$ cat src/rtl/sipo_deser.sv
// sipo_deser: serial-in parallel-out receiver with selectable bit order and a valid/ready holding register
module sipo_deser #(
    parameter int WIDTH = 8
) (
    input  logic                       clk,
    input  logic                       rst_n,
    input  logic                       en_shift,
    input  logic                       serial_in,
    input  logic                       right_left,
    input  logic                       clear,
    input  logic                       out_ready,
    output logic [WIDTH-1:0]           out_data,
    output logic                       out_valid,
    output logic                       busy,
    output logic [$clog2(WIDTH+1)-1:0] bit_cnt,
    output logic                       overrun
);
    localparam int CW = $clog2(WIDTH+1);
    logic [WIDTH-1:0] shift_reg;
    logic [WIDTH-1:0] shifted;
    logic             dir_lat;
    logic             dir;
    logic             cap;
    logic             last;
    logic             load;
    logic             drop;
    // first bit of a word takes its order straight from right_left, later bits from the latch
    always_comb begin
        cap     = en_shift & ~clear;
        dir     = (bit_cnt == '0) ? right_left : dir_lat;
        shifted = dir ? {serial_in, shift_reg[WIDTH-1:1]} : {shift_reg[WIDTH-2:0], serial_in};
        last    = cap && (bit_cnt == CW'(WIDTH-1));
        load    = last && (!out_valid || out_ready);
        drop    = last && out_valid && !out_ready;
    end
    // word assembly, holding register and sticky overrun
    always_ff @(posedge clk or negedge rst_n) begin
        if (!rst_n) begin
            shift_reg <= '0;
            bit_cnt   <= '0;
            dir_lat   <= 1'b0;
            out_data  <= '0;
            out_valid <= 1'b0;
            overrun   <= 1'b0;
        end else begin
            shift_reg <= clear ? '0 : cap ? shifted : shift_reg;
            bit_cnt   <= clear ? '0 : cap ? (last ? '0 : bit_cnt + CW'(1)) : bit_cnt;
            dir_lat   <= (cap && bit_cnt == '0) ? right_left : dir_lat;
            out_data  <= load ? shifted : out_data;
            out_valid <= load ? 1'b1 : (out_valid && out_ready) ? 1'b0 : out_valid;
            overrun   <= clear ? 1'b0 : drop ? 1'b1 : overrun;
        end
    end
    assign busy = (bit_cnt != '0);
endmodule

$ cat config.mk
export PLATFORM = asap7
export DESIGN_NAME = sipo_deser
export DESIGN_NICKNAME = d
export VERILOG_FILES = /design/src/rtl/sipo_deser.sv
export SDC_FILE = /design/constraint.sdc
export NUM_CORES = 1
export LEC_CHECK = 0
export ABC_AREA = 1
export BUFFER_PORTS_ARGS = -buffer_cell BUFx2_ASAP7_75t_R
export CAP_MARGIN = 20
export CORE_UTILIZATION = 42
export CORNER = WC
export CTS_CLUSTER_SIZE = 25
export DETAILED_ROUTE_END_ITERATION = 7
export PLACE_DENSITY = 0.67
export SYNTH_ARGS = -nofsm -noshare
export SYNTH_HDL_FRONTEND = slang
export SYNTH_SLANG_ARGS = --single-unit
export TNS_END_PERCENT = 5
$ cat constraint.sdc
# times in ps, capacitances in fF
create_clock -name clk -period 1030 [get_ports clk]
set_input_delay 206 -clock clk [delete_from_list [all_inputs] [get_ports clk]]
set_output_delay 206 -clock clk [all_outputs]
set_load 1 [all_outputs]
==> results.sh, run 1 <==
export IMPL_status="complete, no violations"
export IMPL_drt_first_iter_violations=26
export IMPL_synth_compound_area_share_pct=27.7
export IMPL_p_leak_nw=220
export IMPL_syn_to_final_growth_pct=20.1
export IMPL_globalRouteOverflowTotal=0
export IMPL_min_path_cells=1
export IMPL_num_nets_final=186
export IMPL_place_ws_ps=494
export IMPL_worstSetupPathType="flop to output pin"
export IMPL_fin_skew_ps=6.50
export IMPL_critPathSlowestCell="DFFASRHQNx1"
export IMPL_hold_viol=0
export IMPL_fp_dieH_um=8.75
export IMPL_crit_required_ps=824
export IMPL_layout_cells_non_filler=226
export IMPL_relSlewSlack_pct=50.3
export IMPL_cts_tree="done"
export IMPL_cp_slowest_stage_delay_ps=140
export IMPL_final_common_cell="BUFx2"
export IMPL_busiest_layer="M2"
export IMPL_dieArea_um2=76.5
export IMPL_clk_pin_slew_worst_paths_ps=58
export IMPL_seq_area_frac_synth_pct=45.6
export IMPL_cts_root_buf="BUFx2"
export IMPL_slew_violations=0
export IMPL_hpwl_um=269
export IMPL_vias=1271
export IMPL_antenna_left=0
export IMPL_rsz0062_at_grt="no"
export IMPL_h_tree_depth=1
export IMPL_maxCapViolCount=0
export IMPL_grt_pass1_vias=1195
export IMPL_core_um2=43.4
export IMPL_tightestPinTransition_ps=159
export IMPL_final_cell_mix="25 x BUFx2, 24 x OAI21x1, 23 x DFFASRHQNx1, 23 x TIEHIx1, 20 x INVx1"
export IMPL_synthXorXnorAreaFrac_pct=0
export IMPL_drt_wirelength_per_cell_um=1.48
export IMPL_grt_max_degree=24
export IMPL_cts_sinks=23
export IMPL_powerDensity_mw_per_mm2=1550
export IMPL_num_fill_cells=240
export IMPL_vias_per_cell=5.62
export IMPL_yosys_warnings=1
export IMPL_setup_viol=0
export IMPL_post_route_util_pct=53.0
export IMPL_worstHoldPathType="flop to flop"
export IMPL_synth_comb_area_leader="compound AO/OA/AOI/OAI gates"
export IMPL_synth_seq_cells=23
export IMPL_diodes=0
export IMPL_drive_above_1_share_pct=20.2
export IMPL_synth_simple_gate_area_share_pct=19.1
export IMPL_path_cells="NAND2x2 -> NOR2x1 -> INVx1 -> BUFx2"
export IMPL_synthCells=134
export IMPL_synthesis_area_um2=19.1
export IMPL_min_period_over_period_pct=53.2
export IMPL_arrival_ps=342
export IMPL_cts_setup_buffers=0
export IMPL_cts_path_max_buffers=2
export IMPL_synth_cell_types=22
export IMPL_ir_drop_mv=0.383
export IMPL_start_util_pct=44.1
export IMPL_wl_um=335
export IMPL_place_port_buffers=21
export IMPL_insertion_delay_ps=72
export IMPL_place_congestion=0.482
export IMPL_reg2regPathDepth=4
export IMPL_crit_fanout=5
export IMPL_grtUsagem4_pct=1.93
export IMPL_start_kind="flop"
export IMPL_rows=24
export IMPL_ctsResizeCount=0
export IMPL_postCtsHoldBufs=0
export IMPL_use_m3_pct=10.9
export IMPL_drcViolationCount=0
export IMPL_drt_first_pass_iters=2
export IMPL_grt_util_all_layers_pct=5.68
export IMPL_synth_area_per_cell_um2=0.143
export IMPL_fin_hold_ws_ps=85.1
export IMPL_finalCriticalPeriod_ps=548
export IMPL_numCtsBuffers=3
export IMPL_synthAdderAreaFrac_pct=0
export IMPL_fp_dieW_um=8.75
export IMPL_clock_fmax_mhz=1820
export IMPL_ios=22
export IMPL_worst_slack_ps=482
export IMPL_grt_first_pass_wirelength_um=547
export IMPL_worstSetupEndpointType="output pin"
export IMPL_fin_setup_tns_ps=0
export IMPL_use_m2_pct=12.3
export IMPL_dp_cells=222
## path summary, 6_finish.rpt
| check | endpoint | startpoint | slack [ps] |
|---|---|---|---|
| hold reg to reg | overrun$_DFFE_PN0P_ | overrun$_DFFE_PN0P_ | 85 |
| min in group asynchronous | shift_reg[6]$_DFFE_PN0P_ | rst_n | 146 |
| max in group asynchronous | out_data[2]$_DFFE_PN0P_ | rst_n | 841 |
| setup / recovery | busy | bit_cnt[2]$_DFFE_PN0P_ | 482 |
| hold / removal | overrun$_DFFE_PN0P_ | overrun$_DFFE_PN0P_ | 85 |
| setup reg to reg | out_data[6]$_DFFE_PN0P_ | bit_cnt[1]$_DFFE_PN0P_ | 629 |
## per-stage QoR
stage / power (mW) / cell area (um2)
after global routing: 0.0369 / 23.0
after floorplan: 0.0247 / 20.1
after detailed placement: 0.0267 / 22.7
after global placement: 0.0267 / 22.7
final: 0.0355 / 23.0
after CTS: 0.0358 / 23.0
## synth_stat cells (all sizes together)
cell	n	area share [%]
AND2	2	0.91
AND3	4	1.8
AND4	1	0.53
AO21	2	0.91
AOI21	19	12
BUF	3	1.8
DFFASRHQN	23	46
INV	23	5.6
NAND2	14	7.0
NOR2	5	2.6
NOR3	2	1.7
OA21	1	0.53
OAI21	24	15
OR2	2	0.91
OR3	8	3.7
TIEHI	1	0.23
## cell type report
cell class / count / area [um2] / share of cell area, %
tie: 23 / 1.01 / 4.38
timing repair buffer: 21 / 1.53 / 6.66
tap: 48 / 1.40 / 6.09
inverter: 23 / 1.08 / 4.70
sequential: 23 / 8.72 / 37.9
multi-input combinational: 84 / 8.95 / 39.0
clock buffer: 4 / 0.292 / 1.27
## layer usage
metal  wire length, um  up-vias
M4                  25       16
M6                   0        0
M2                 132      699
M5                  14        0
M1                   -      501
M3                 161       55
M7                   0        -
## cell families after synthesis
kind of cell / Yosys count
AO/OA/AOI/OAI: 46
AND/OR/NAND/NOR: 38
buffers and inverters: 26
flip-flops: 23
other: 1
## critical path: cells and delay by family (launching register included)
family	cells	cell delay (ps)
flops	1	140
simple gates	2	76
buf+inv	2	53
## where the power goes
group          internal (mW)  total, mW  switching (mW)
registers             0.0139     0.0153         0.00132
clock network        0.00309    0.00923         0.00614
logic                0.00379     0.0110         0.00704
Note: power is estimated with default switching activity, not from simulation.
==> run 2: changes to the inputs <==
--- a/config.mk
+++ b/config.mk
@@ -5,14 +5,14 @@
 export SDC_FILE = /design/constraint.sdc
 export NUM_CORES = 1
 export LEC_CHECK = 0
-export ABC_AREA = 1
+export ABC_AREA = 0
 export BUFFER_PORTS_ARGS = -buffer_cell BUFx2_ASAP7_75t_R
 export CAP_MARGIN = 20
 export CORE_UTILIZATION = 42
 export CORNER = WC
 export CTS_CLUSTER_SIZE = 25
 export DETAILED_ROUTE_END_ITERATION = 7
-export PLACE_DENSITY = 0.67
+export PLACE_DENSITY = 0.69
 export SYNTH_ARGS = -nofsm -noshare
 export SYNTH_HDL_FRONTEND = slang
 export SYNTH_SLANG_ARGS = --single-unit
==> constraint.sdc (replaced) <==
# times in ps, capacitances in fF
create_clock -name clk -period 500 [get_ports clk]
set_input_delay 100 -clock clk [delete_from_list [all_inputs] [get_ports clk]]
set_output_delay 100 -clock clk [all_outputs]
set_load 1 [all_outputs]
==> run 2 against run 1 <==
First-iteration DRC count is 12% higher. Non-clock buffer count is the same. Worst hold slack got worse by 45 ps. Synthesized cell count decreased by 0.75%. Final cell count is 1.3% lower. Power grew 110%. Global-route usage rose by 0.43 points. Die area rose by 4.0%. Critical endpoint unchanged.
==> results.sh, run 2 <==
export IMPL_rsz0062_at_grt="no"
export IMPL_fin_area_um2=23.7
export IMPL_clk_pin_slew_worst_paths_ps=63
export IMPL_arrival_ps=319
export IMPL_diodes=0
export IMPL_cts_sinks=23
export IMPL_fp_dieH_um=8.92
export IMPL_syn_to_final_growth_pct=17.8
export IMPL_fp_dieW_um=8.92
export IMPL_numCtsBuffers=3
export IMPL_finalCriticalPeriod_ps=419
export IMPL_fin_skew_ps=8.17
export IMPL_use_m2_pct=14.1
export IMPL_num_nets_final=181
export IMPL_drt_first_iter_violations=29
export IMPL_globalRouteOverflowTotal=0
export IMPL_synth_comb_area_leader="simple AND/OR/NAND/NOR gates"
export IMPL_place_ws_ps=87.9
export IMPL_final_common_cell="BUFx2"
export IMPL_synth_ff_type="DFFASRHQNx1"
export IMPL_cts_path_max_buffers=2
export IMPL_p_leak_nw=229
export IMPL_core_um2=46.3
export IMPL_start_kind="flop"
export IMPL_place_congestion=0.489
export IMPL_cts_tree="done"
export IMPL_synthCells=133
export IMPL_yosys_area_top_type="DFFASRHQNx1"
export IMPL_synth_simple_gate_area_share_pct=29.8
export IMPL_clock_fmax_mhz=2390
export IMPL_num_fill_cells=257
export IMPL_drive_above_1_share_pct=28.9
export IMPL_worstSetupEndpointType="output pin"
export IMPL_critPathSlowestCell="DFFASRHQNx1"
export IMPL_wl_um=376
export IMPL_tightestPinTransition_ps=159
export IMPL_async_flop_share_pct=100
export IMPL_dieArea_um2=79.6
export IMPL_hold_viol=0
export IMPL_worstSetupPathType="flop to output pin"
export IMPL_status="complete, no violations"
export IMPL_rows=25
export IMPL_worstHoldPathType="input port to async pin"
export IMPL_h_tree_depth=1
export IMPL_grt_util_all_layers_pct=6.11
export IMPL_drcViolationCount=0
export IMPL_cts_setup_buffers=0
export IMPL_dr_wl_m3_um=187
export IMPL_cts_root_buf="BUFx2"
export IMPL_synth_seq_cells=23
export IMPL_start_util_pct=43.5
export IMPL_synth_area_per_cell_um2=0.151
export IMPL_grt_pass1_vias=1350
export IMPL_cp_slowest_stage_delay_ps=120
export IMPL_fin_hold_ws_ps=40.1
export IMPL_synth_commonest_cells="23 x DFFASRHQNx1, 17 x AND5x1, 17 x INVx1"
export IMPL_postCtsHoldBufs=0
export IMPL_relSlewSlack_pct=50.4
export IMPL_busiest_layer="M2"
export IMPL_ctsResizeCount=0
export IMPL_vias_per_cell=6.45
export IMPL_crit_fanout=5
export IMPL_ir_drop_mv=0.910
export IMPL_use_m3_pct=11.9
export IMPL_synthXorXnorAreaFrac_pct=1.59
export IMPL_grt_first_pass_wirelength_um=630
export IMPL_fin_setup_tns_ps=0
export IMPL_insertion_delay_ps=72
export IMPL_wl_m4_um=27
export IMPL_grt_max_degree=24
export IMPL_hpwl_um=285
export IMPL_crit_required_ps=400
export IMPL_antenna_left=0
export IMPL_synthAdderAreaFrac_pct=0
export IMPL_final_cell_mix="24 x BUFx2, 23 x DFFASRHQNx1, 23 x TIEHIx1"
export IMPL_seq_area_frac_synth_pct=43.3
export IMPL_synth_most_common_cell="DFFASRHQNx1"
export IMPL_yosys_warnings=1
export IMPL_synth_compound_area_share_pct=15.8
export IMPL_wl_m2_um=146
export IMPL_maxCapViolCount=0
export IMPL_setup_viol=0
export IMPL_place_port_buffers=21
export IMPL_drt_first_pass_iters=4
export IMPL_placed_area_um2=23.3
export IMPL_post_route_util_pct=51.2
export IMPL_synthTopCellsByArea="DFFASRHQNx1 43%, AND5x1 9.9%, AOI211x1 8.7%, AND2x2 4.3%, AO221x1 4.3%"
export IMPL_worst_slack_ps=81.4
export IMPL_synthesis_area_um2=20.1
export IMPL_synth_cell_types=28
export IMPL_min_period_over_period_pct=83.7
export IMPL_synth_top_area_share_pct=43.3
export IMPL_slew_violations=0
export IMPL_drt_wirelength_per_cell_um=1.69
export IMPL_powerDensity_mw_per_mm2=3150
export IMPL_ios=22
export IMPL_path_cells="AND4x2 -> INVx1 -> BUFx2"
export IMPL_grtUsagem4_pct=1.52
export IMPL_vias=1439
## run 2: changes by cell type in the layout (fill, tap and decap cells not counted), moves of 3 or more
cell / before / now
OR3x1: 8 / 1
AND3x1: 4 / 8
AO21x1: 2 / 5
NAND2x1: 12 / 2
AOI21x1: 19 / 0
AND5x1: 0 / 17
INVx1: 20 / 17
AO221x1: 0 / 6
AOI211x1: 0 / 10
OAI21x1: 24 / 0
NOR2x1: 4 / 9
AND2x2: 2 / 10
## run 2: cell families (layout without fill, tap and decap cells)
| logic type | Yosys count | in the layout |
|---|---|---|
| buffers and inverters | 28 | 46 |
| XOR/XNOR | 2 | 2 |
| AND/OR/NAND/NOR | 57 | 57 |
| AO/OA/AOI/OAI | 22 | 22 |
| flip-flops | 23 | 23 |
| other | 1 | 23 |
## run 2: area by class of cell
type,count,area [um2],share of cell area (%)
clock buffers,4,0.423,1.78
flip-flops and latches,23,8.72,36.8
inverters,21,1.06,4.49
multi-input cells,81,9.49,40.1
well taps,50,1.46,6.15
tie cells,23,1.01,4.25
repair buffers,21,1.53,6.46
## run 2: routing by layer
metal	up-vias	share of wire, %
M7	-	0
M6	0	0
M5	0	4.0
M4	18	7.2
M3	82	50
M2	796	39
M1	543	-
## run 2: where the power goes
group	switching [mW]	internal (mW)	leakage [nW]
Clock	0.0128	0.0114	7.07
Combinational	0.0104	0.00638	168
Sequential	0.00180	0.0317	53.4
## run 2: critical path: cells and delay by family (launching register included)
kind	cells	cell delay, ps
DFF	1	120
and+or+nand+nor	1	77
buffers and inverters	2	48
## run 2: metrics by stage
stage                     power, mW  instances
after CTS                    0.0749        223
after global routing         0.0772        223
after global placement       0.0511        219
after floorplan              0.0481        155
after detailed placement     0.0513        219
final                        0.0747        223
## run 2: path summary, 6_finish.rpt
path	startpoint	end	slack [ps]	depth (start not counted)
max in group asynchronous	rst_n	out_data[5]$_DFFE_PN0P_	417	1
setup reg to reg	bit_cnt[1]$_DFFE_PN0P_	shift_reg[1]$_DFFE_PN0P_	109	4
hold / removal	rst_n	bit_cnt[0]$_DFFE_PN0P_	40	1
min in group clk	right_left	dir_lat$_DFFE_PN0P_	51	2
setup / recovery	bit_cnt[0]$_DFFE_PN0P_	busy	81	3
hold reg to reg	out_data[1]$_DFFE_PN0P_	out_data[1]$_DFFE_PN0P_	91	1
==> run 3: changes to the inputs <==
--- a/config.mk
+++ b/config.mk
@@ -12,7 +12,7 @@
 export CORNER = WC
 export CTS_CLUSTER_SIZE = 25
 export DETAILED_ROUTE_END_ITERATION = 7
-export PLACE_DENSITY = 0.69
+export PLACE_DENSITY = 0.67
 export SYNTH_ARGS = -nofsm -noshare
 export SYNTH_HDL_FRONTEND = slang
 export SYNTH_SLANG_ARGS = --single-unit
==> constraint.sdc (replaced) <==
# times in ps, capacitances in fF
create_clock -name clk -period 405 [get_ports clk]
set_input_delay 81 -clock clk [delete_from_list [all_inputs] [get_ports clk]]
set_output_delay 81 -clock clk [all_outputs]
set_load 1 [all_outputs]
==> run 3 against run 2 <==
Via count decreased by 0.76%. Clock skew decreased by 2.0 ps. Non-clock buffer count increased by 5. Power increased by 15%. Global-route usage about the same. First-iteration DRC count decreased by 52%. Critical path type unchanged.
==> results.sh, run 3 (synthesized netlist as in run 2, its figures left out) <==
export IMPL_finalCriticalPeriod_ps=392
export IMPL_vias=1428
export IMPL_crit_required_ps=324
export IMPL_fin_skew_ps=6.16
export IMPL_drt_wirelength_per_cell_um=1.65
export IMPL_worst_slack_ps=13.5
export IMPL_diodes=0
export IMPL_critPathSlowestCell="DFFASRHQNx1"
export IMPL_wl_m4_um=27
export IMPL_place_port_buffers=21
export IMPL_drcViolationCount=0
export IMPL_cts_sinks=23
export IMPL_start_util_pct=43.5
export IMPL_grt_util_all_layers_pct=6.16
export IMPL_post_route_util_pct=51.7
export IMPL_fin_setup_tns_ps=0
export IMPL_drt_first_pass_iters=4
export IMPL_path_cells="AND4x2 -> INVx2 -> BUFx2"
export IMPL_rsz0062_at_grt="no"
export IMPL_r2r_end="shift_reg[1]$_DFFE_PN0P_"
export IMPL_postCtsHoldBufs=0
export IMPL_cts_root_buf="BUFx2"
export IMPL_core_um2=46.3
export IMPL_clk_pin_slew_worst_paths_ps=59
export IMPL_rr_startpoint="bit_cnt[2]$_DFFE_PN0P_"
export IMPL_antenna_left=0
export IMPL_reg2regPathDepth=5
export IMPL_insertion_delay_ps=69
export IMPL_fp_dieH_um=8.92
export IMPL_tightestPinTransition_ps=161
export IMPL_cts_path_max_buffers=2
export IMPL_cp_slowest_stage_delay_ps=118
export IMPL_grt_pass1_vias=1311
export IMPL_status="complete, no violations"
export IMPL_powerDensity_mw_per_mm2=3600
export IMPL_final_common_cell="BUFx2"
export IMPL_worstSetupEndpointType="output pin"
export IMPL_rows=25
export IMPL_setup_viol=0
export IMPL_dieArea_um2=79.6
export IMPL_hold_viol=0
export IMPL_clock_fmax_mhz=2550
export IMPL_dp_cells=223
export IMPL_finalPower_mw=0.0861
export IMPL_worstHoldPathType="input port to async pin"
export IMPL_hpwl_um=274
export IMPL_start_kind="flop"
export IMPL_dr_wl_m3_um=183
export IMPL_layout_cells_non_filler=228
export IMPL_crit_fanout=5
export IMPL_ir_drop_mv=0.972
export IMPL_drive_above_1_share_pct=31.5
export IMPL_h_tree_depth=1
export IMPL_vias_per_cell=6.26
export IMPL_final_cell_mix="30 x BUFx2, 23 x DFFASRHQNx1, 23 x TIEHIx1"
export IMPL_reg2reg_slack_ps=16
export IMPL_arrival_ps=311
export IMPL_numCtsBuffers=3
export IMPL_fp_dieW_um=8.92
export IMPL_min_period_over_period_pct=96.7
export IMPL_wl_um=377
export IMPL_drt_first_iter_violations=14
export IMPL_wl_m2_um=150
export IMPL_grt_max_degree=24
export IMPL_p_leak_nw=232
export IMPL_syn_to_final_growth_pct=19.0
export IMPL_place_congestion=0.482
export IMPL_grt_first_pass_wirelength_um=628
export IMPL_maxCapViolCount=0
export IMPL_relSlewSlack_pct=49.7
export IMPL_cts_tree="done"
export IMPL_globalRouteOverflowTotal=0
export IMPL_worstSetupPathType="flop to output pin"
export IMPL_place_ws_ps=22.8
export IMPL_ios=22
export IMPL_num_nets_final=186
export IMPL_slew_violations=0
export IMPL_fin_hold_ws_ps=26.0
export IMPL_fin_area_um2=23.9
export IMPL_placed_area_um2=23.6
## run 3: layout make-up
cell class | count | area (um2)
flip-flops and latches | 23 | 8.72
tie cells | 23 | 1.01
well taps | 50 | 1.46
inverters | 21 | 1.08
repair buffers | 26 | 1.90
fillers | 261 | 22.4
clock buffers | 4 | 0.292
multi-input cells | 81 | 9.49
## run 3: routing by layer
layer	GRT usage (%)	vias to the layer above	part of all wire (%)
M1	-	553	-
M2	14.0	787	40
M3	12.1	71	49
M4	1.84	17	7.2
M5	1.98	0	4.0
M6	0	0	0
M7	0	-	0
## run 3: what timing repair did
action / 4_1_cts / 5_1_grt
endpoints found under the hold margin: 0 / 0
gates resized for setup: 0 / 1
endpoints found under the setup margin: 0 / 1
setup buffers: 0 / 1
## run 3: worst max-delay path, delay by kind of cell, from the launching register on
| kind | cells | cell delay [ps] |
|---|---|---|
| flops | 1 | 118 |
| simple gates | 1 | 78 |
| buf+inv | 2 | 44 |
## run 3: how the worst max path moves through the flow
stage / from / end / slack (ps) / cells after the start
floorplan: bit_cnt[0]$_DFFE_PN0P_ / out_data[0]$_DFFE_PN0P_ / 56 / 5
global placement: bit_cnt[2]$_DFFE_PN0P_ / shift_reg[1]$_DFFE_PN0P_ / 32 / 4
detailed placement: bit_cnt[2]$_DFFE_PN0P_ / shift_reg[1]$_DFFE_PN0P_ / 23 / 4
CTS: bit_cnt[0]$_DFFE_PN0P_ / busy / 6 / 3
global route: bit_cnt[2]$_DFFE_PN0P_ / busy / 2 / 3
finish: bit_cnt[2]$_DFFE_PN0P_ / busy / 13 / 3
## run 3: report_power, final
part / total [mW] / internal (mW) / switching (mW)
Clock: 0.0230 / 0.00785 / 0.0151
Sequential: 0.0413 / 0.0391 / 0.00218
Combinational: 0.0218 / 0.00846 / 0.0131
